===== src/rtl/ff_regfile_pkg.sv =====
// ff_regfile_pkg: shared definitions for the multi-port valid-tracked
// flip-flop register file.
//   clog2_cnt  - width of a counter that must hold 0..depth inclusive
//   rd_rsp_t   - one read-port response {data, valid, err} at the default
//                entry width RSP_DATA_W
package ff_regfile_pkg;

  localparam int RSP_DATA_W = 8;

  typedef struct packed {
    logic [RSP_DATA_W-1:0] data;
    logic                  valid;
    logic                  err;
  } rd_rsp_t;

  // The occupancy count must represent DEPTH itself, hence depth+1.
  function automatic int clog2_cnt(input int depth);
    return $clog2(depth + 1);
  endfunction

endpackage


===== src/rtl/ff_regfile_rd_port.sv =====
// ff_regfile_rd_port: one registered read port of ff_regfile_mp.
//   clk, resetn     - clock, synchronous active-low reset
//   mem_i, valid_i  - current entry array and valid vector (pre-edge state)
//   byp_en_i/addr_i/data_i - same-cycle in-range write, for write-through
//   rd_en_i, rd_addr_i     - read request
//   rd_data_o, rd_valid_o, rd_err_o - response, one cycle after rd_en_i
// Handshake: a request is accepted whenever rd_en_i is high at a rising
// edge (no ready); the response is a single-cycle strobe on rd_valid_o, and
// rd_data_o/rd_err_o are zero whenever rd_valid_o is low.
module ff_regfile_rd_port #(
  parameter int DATA_W = 8,
  parameter int ADDR_W = 3,
  parameter int DEPTH  = 8,
  parameter int BYPASS = 1
) (
  input  logic                         clk,
  input  logic                         resetn,
  input  logic [DEPTH-1:0][DATA_W-1:0] mem_i,
  input  logic [DEPTH-1:0]             valid_i,
  input  logic                         byp_en_i,
  input  logic [ADDR_W-1:0]            byp_addr_i,
  input  logic [DATA_W-1:0]            byp_data_i,
  input  logic                         rd_en_i,
  input  logic [ADDR_W-1:0]            rd_addr_i,
  output logic [DATA_W-1:0]            rd_data_o,
  output logic                         rd_valid_o,
  output logic                         rd_err_o
);

  localparam logic [ADDR_W:0] DEPTH_L = (ADDR_W + 1)'(DEPTH);

  logic              in_range;
  logic              byp_hit;
  logic              sel_valid;
  logic [DATA_W-1:0] sel_data;
  logic [DATA_W-1:0] data_d, data_q;
  logic              valid_d, valid_q;
  logic              err_d, err_q;

  assign in_range = ({1'b0, rd_addr_i} < DEPTH_L);
  assign byp_hit  = (BYPASS != 0) && byp_en_i && (byp_addr_i == rd_addr_i);

  // Decoded select keeps the array index within 0..DEPTH-1 even when
  // rd_addr_i is out of range.
  always_comb begin
    sel_valid = 1'b0;
    sel_data  = '0;
    for (int i = 0; i < DEPTH; i++) begin
      if (rd_addr_i == ADDR_W'(i)) begin
        sel_valid = valid_i[i];
        sel_data  = mem_i[i];
      end
    end
  end

  always_comb begin
    data_d  = '0;
    valid_d = 1'b0;
    err_d   = 1'b0;
    if (rd_en_i) begin
      valid_d = 1'b1;
      if (byp_hit) begin
        data_d = byp_data_i;
      end else if (in_range && sel_valid) begin
        data_d = sel_data;
      end else begin
        err_d = 1'b1;
      end
    end
  end

  always_ff @(posedge clk) begin
    if (!resetn) begin
      data_q  <= '0;
      valid_q <= 1'b0;
      err_q   <= 1'b0;
    end else begin
      data_q  <= data_d;
      valid_q <= valid_d;
      err_q   <= err_d;
    end
  end

  assign rd_data_o  = data_q;
  assign rd_valid_o = valid_q;
  assign rd_err_o   = err_q;

endmodule


===== src/rtl/ff_regfile_mp.sv =====
// ff_regfile_mp: flip-flop register file with per-entry valid bits, one
// write port, an invalidate port, a global flush and RD_PORTS registered
// read ports.
//   clk, resetn        - clock, synchronous active-low reset
//   wr_en/addr/data    - write; sets the entry valid
//   inv_en/addr        - clear one valid bit, data retained
//   flush              - clear all valid bits
//   rd_en, rd_addr     - per-port read requests (packed, ADDR_W per port)
//   rd_data, rd_valid, rd_err - per-port responses (packed, DATA_W per port)
//   wr_err             - one-cycle pulse after an out-of-range write/invalidate
//   count              - number of valid entries
module ff_regfile_mp
  import ff_regfile_pkg::*;
#(
  parameter int DATA_W   = 8,
  parameter int ADDR_W   = 3,
  parameter int DEPTH    = 8,
  parameter int RD_PORTS = 2,
  parameter int BYPASS   = 1
) (
  input  logic                         clk,
  input  logic                         resetn,
  input  logic                         wr_en,
  input  logic [ADDR_W-1:0]            wr_addr,
  input  logic [DATA_W-1:0]            wr_data,
  input  logic                         inv_en,
  input  logic [ADDR_W-1:0]            inv_addr,
  input  logic                         flush,
  input  logic [RD_PORTS-1:0]          rd_en,
  input  logic [RD_PORTS*ADDR_W-1:0]   rd_addr,
  output logic [RD_PORTS*DATA_W-1:0]   rd_data,
  output logic [RD_PORTS-1:0]          rd_valid,
  output logic [RD_PORTS-1:0]          rd_err,
  output logic                         wr_err,
  output logic [clog2_cnt(DEPTH)-1:0]  count
);

  localparam int              CNT_W   = clog2_cnt(DEPTH);
  localparam logic [ADDR_W:0] DEPTH_L = (ADDR_W + 1)'(DEPTH);

  logic [DEPTH-1:0][DATA_W-1:0] mem_q;
  logic [DEPTH-1:0]             valid_d, valid_q;
  logic [CNT_W-1:0]             count_d, count_q;
  logic                         wr_err_d, wr_err_q;
  logic                         wr_ok, inv_ok;
  logic [DEPTH-1:0]             wr_dec, inv_dec;

  assign wr_ok  = wr_en  && ({1'b0, wr_addr}  < DEPTH_L);
  assign inv_ok = inv_en && ({1'b0, inv_addr} < DEPTH_L);

  always_comb begin
    wr_dec  = '0;
    inv_dec = '0;
    for (int i = 0; i < DEPTH; i++) begin
      wr_dec[i]  = wr_ok  && (wr_addr  == ADDR_W'(i));
      inv_dec[i] = inv_ok && (inv_addr == ADDR_W'(i));
    end
  end

  // Valid-bit priority: flush > write > invalidate. count is the popcount
  // of the next-state vector so it lines up with valid_q every cycle.
  always_comb begin
    valid_d = valid_q;
    count_d = '0;
    for (int i = 0; i < DEPTH; i++) begin
      if (inv_dec[i]) valid_d[i] = 1'b0;
      if (wr_dec[i])  valid_d[i] = 1'b1;
      if (flush)      valid_d[i] = 1'b0;
      count_d = count_d + CNT_W'(valid_d[i]);
    end
  end

  // Out-of-range write and invalidate in one cycle collapse into one pulse.
  assign wr_err_d = (wr_en && !wr_ok) || (inv_en && !inv_ok);

  always_ff @(posedge clk) begin
    if (!resetn) begin
      valid_q  <= '0;
      count_q  <= '0;
      wr_err_q <= 1'b0;
    end else begin
      valid_q  <= valid_d;
      count_q  <= count_d;
      wr_err_q <= wr_err_d;
    end
  end

  // Data array is deliberately not reset; valid bits gate every read.
  // A write during flush still lands in the array.
  always_ff @(posedge clk) begin
    for (int i = 0; i < DEPTH; i++) begin
      if (wr_dec[i]) mem_q[i] <= wr_data;
    end
  end

  for (genvar p = 0; p < RD_PORTS; p++) begin : g_rd
    ff_regfile_rd_port #(
      .DATA_W (DATA_W),
      .ADDR_W (ADDR_W),
      .DEPTH  (DEPTH),
      .BYPASS (BYPASS)
    ) u_rd (
      .clk        (clk),
      .resetn     (resetn),
      .mem_i      (mem_q),
      .valid_i    (valid_q),
      .byp_en_i   (wr_ok),
      .byp_addr_i (wr_addr),
      .byp_data_i (wr_data),
      .rd_en_i    (rd_en[p]),
      .rd_addr_i  (rd_addr[p*ADDR_W +: ADDR_W]),
      .rd_data_o  (rd_data[p*DATA_W +: DATA_W]),
      .rd_valid_o (rd_valid[p]),
      .rd_err_o   (rd_err[p])
    );
  end

  assign wr_err = wr_err_q;
  assign count  = count_q;

endmodule


===== config.mk =====
export PLATFORM = asap7
export DESIGN_NAME = ff_regfile_mp
export DESIGN_NICKNAME = d
export VERILOG_FILES = /design/src/rtl/ff_regfile_pkg.sv /design/src/rtl/ff_regfile_rd_port.sv /design/src/rtl/ff_regfile_mp.sv
export SDC_FILE = /design/constraint.sdc
export NUM_CORES = 1
export LEC_CHECK = 0
export ABC_AREA = 1
export BUFFER_PORTS_ARGS = -buffer_cell BUFx4_ASAP7_75t_R
export CORE_UTILIZATION = 35
export CORNER = WC
export DETAILED_ROUTE_END_ITERATION = 10
export GPL_TIMING_DRIVEN = 0
export PLACE_DENSITY = 0.61
export SYNTH_ARGS = -nofsm -noshare
export SYNTH_HDL_FRONTEND = slang
export SYNTH_SLANG_ARGS = --single-unit

===== constraint.sdc =====
# times in ps, capacitances in fF
create_clock -name clk -period 830 [get_ports clk]
set_input_delay 41.5 -clock clk [delete_from_list [all_inputs] [get_ports clk]]
set_output_delay 41.5 -clock clk [all_outputs]
set_load 2 [all_outputs]

==> results_dict.tcl <==
set metrics [dict create \
    ys_seq_elements 96 \
    grt_max_degree 16 \
    clockBufferDepth 2 \
    cts-resized-gates 0 \
    synth_comb_area_leader "simple AND/OR/NAND/NOR gates" \
    r2r_end "count[2]" \
    syn_area_per_cell_um2 0.125 \
    drc 0 \
    wl_per_cell_um 2.10 \
    hold_buffers 13 \
    end_kind "flop" \
    dieHeight_um 17.1 \
    hold_path_class "input pin to flop" \
    dr.pass1.iters 4 \
    drv_slew 0 \
    syn_inst 634 \
    numClockSinks 96 \
    min_period_ps 635 \
    grt_setup_unrepaired "false" \
    cp-startpoint "valid_q[0]" \
    dieArea_um2 292 \
    dp_hpwl_um 1350 \
    seq_area_um2 28.0 \
    synthSimpleGateAreaFrac 0.301 \
    core_um2 223 \
    postCtsSetupBuffers 0 \
    synthAdderAreaFrac 0.00770 \
    grt_usage 0.0724 \
    cap_violations 0 \
    path_class "flop to flop" \
    p_per_area_mw_per_mm2 3130 \
    dp_cells 781 \
    cts_tree "built" \
    grt_use_m2 0.173 \
    numCtsBuffers 9 \
    yosysWarnings 1 \
    p_leak_nw 1080 \
    ir_worst_vdd_uv 865 \
    clock.fmax_mhz 1570 \
    ant_nets 0 \
    critPathArrivalTime_ps 715 \
    synth.distinct_cells 37 \
    fill_cells 1070 \
    status "completed" \
    place_congestion 0.587 \
    clock_skew_ps 6.56 \
    period_share 0.766 \
    pin_count 52 \
    via_per_inst 6.61 \
    final_cells 810 \
    diodes 0 \
    crit_fanout 3 \
    hold_viol 0 \
    use_m3 0.145 \
    syn2layout_area_growth_pct 12.4 \
    insertion_delay_ps 97 \
    max-slew-margin-rel 0.444 \
    start_util 0.357 \
    drt_iter0_markers 83 \
    ys_async_sr_fraction 0 \
    fp.dieW_um 17.1 \
    yosys_most_used_dff "DFFHQNx1" \
    seq_area_frac_synth 0.352 \
    place.port_buffers 37 \
    final_nets 726 \
    num_vias 5356 \
    grt-ovfl-total 0 \
    use_m4 0.0166 \
    synth-xor-area-share 0.0181 \
    rrSetupSlack_ps 195 \
    synth_area_um2 79.5 \
    worst_pin_slew_ps 178 \
    drive_above_1_share 0.254 \
    grt-busiest-layer "M2" \
    root_buffer "BUFx4" \
    wirelength_um 1700 \
    path_clk_slew_ps 43 \
    setup_violations 0 \
    tns_ps 0 \
    rows 55 \
    htree_levels 3 \
    synthesis.nets 664 \
    endpoint "count[2]" \
    holdPathStages 3 \
    grt_pass1_vias 4900 \
    required_ps 910 \
    r2r_cells 13 \
    synth_compound_area_frac 0.234 \
    critPathLaunchType "flop" \
    reg2reg_from "valid_q[0]" \
    grt_pass1_wl_um 2590 \
    multiInputGateArea_um2 44.6 \
]
[cell usage after synthesis (4+ instances only)]
cell / n / share of area
NOR2x1: 103 / 0.11
DFFHQNx1: 96 / 0.35
NAND2x1: 82 / 0.090
INVx1: 66 / 0.036
AO21x1: 58 / 0.064
OAI22x1: 45 / 0.082
AOI21x1: 22 / 0.032
BUFx2: 22 / 0.020
OA21x2: 21 / 0.027
OAI21x1: 17 / 0.025
AND2x2: 13 / 0.014
AND3x1: 12 / 0.013
BUFx3: 9 / 0.0099
INVx2: 8 / 0.0059
NAND2x2: 7 / 0.013
NAND3x1: 7 / 0.014
XNOR2x2: 6 / 0.012
BUFx6f: 4 / 0.0073
NOR3x1: 4 / 0.0081
OR2x2: 4 / 0.0044
[per-stage QoR]
stage                     setup WS [ps]  hold WS, ps   util  area [um2]  total power, mW
after floorplan                     173         50.1      -        79.5            0.211
after detailed placement            101         89.5  0.388        86.5            0.222
after global routing                160         8.49  0.401        89.4            0.288
after global placement              114         89.8  0.388        86.5            0.221
final                               195         13.0  0.401        89.4            0.280
after CTS                           196        0.516  0.401        89.3            0.280
[cell type report]
type	instances	area share
tie	1	0.000489
multi-input combinational	425	0.499
timing repair buffer	51	0.0537
sequential	96	0.313
tap	110	0.0359
inverter	74	0.0375
buffer	38	0.0395
clock buffer	12	0.0152
clock inverter	3	0.00555
[per-layer routing]
metal  wire [um]  part of all wire
M4           151             0.089
M7             0                 0
M3           809              0.48
M2           695              0.41
M6             0                 0
M5            46             0.027
[worst min path at each step]
stage / from / to / slack (ps)
5_1_grt: wr_data[7] / mem_q[23] / 8
3_3_place_gp: rd_en[0] / g_rd[0].u_rd.rd_valid_o / 90
4_1_cts: flush / valid_q[7] / 0.5
6_report: wr_data[7] / mem_q[23] / 13
2_1_floorplan: rd_en[0] / g_rd[0].u_rd.rd_valid_o / 50
3_5_place_dp: rd_en[0] / g_rd[0].u_rd.rd_valid_o / 90
[kinds of logic after synthesis]
logic type / Yosys count
compound gates: 165
xor+xnor: 9
fa+ha+maj: 3
buf+inv: 112
flops: 96
other cells: 1
simple gates: 248
[flip-flops by register name, indices dropped and copies added (netlist names)]
name	count
mem_q	64
g_rd.u_rd.rd_data_o	16
valid_q	8
count	4
g_rd.u_rd.rd_err_o	2
g_rd.u_rd.rd_valid_o	2
[power by group]
group | total, mW | switching [mW] | internal [mW] | leakage (nW)
Clock | 0.0611 | 0.0366 | 0.0244 | 27.4
Combinational | 0.0655 | 0.0317 | 0.0330 | 770
Sequential | 0.154 | 0.0207 | 0.133 | 279
Total | 0.280 | 0.0890 | 0.190 | 1080
[critical path, stage by stage (launching register included)]
cell and delay [ps]:
DFFHQNx1 93, INVx1 37, OA21x2 38, OA21x2 37, FAx1 69, INVx1 27, FAx1 84, INVx1 27
FAx1 29, INVx1 30, XOR2x2 49, NAND3x1 32, XOR2x2 48, AOI21x1 17
[layout by cell type (no fill, tap or decap), types with 12 or more instances in the layout]
master | netlist | layout
AND2x2 | 13 | 13
AND3x1 | 12 | 12
DFFHQNx1 | 96 | 96
INVx1 | 66 | 66
AOI21x1 | 22 | 22
AO21x1 | 58 | 58
NAND2x1 | 82 | 82
BUFx2 | 22 | 36
NOR2x1 | 103 | 103
OAI21x1 | 17 | 17
OAI22x1 | 45 | 45
OA21x2 | 21 | 21
BUFx4 | 0 | 46
Note: power is estimated with default switching activity, not from simulation.
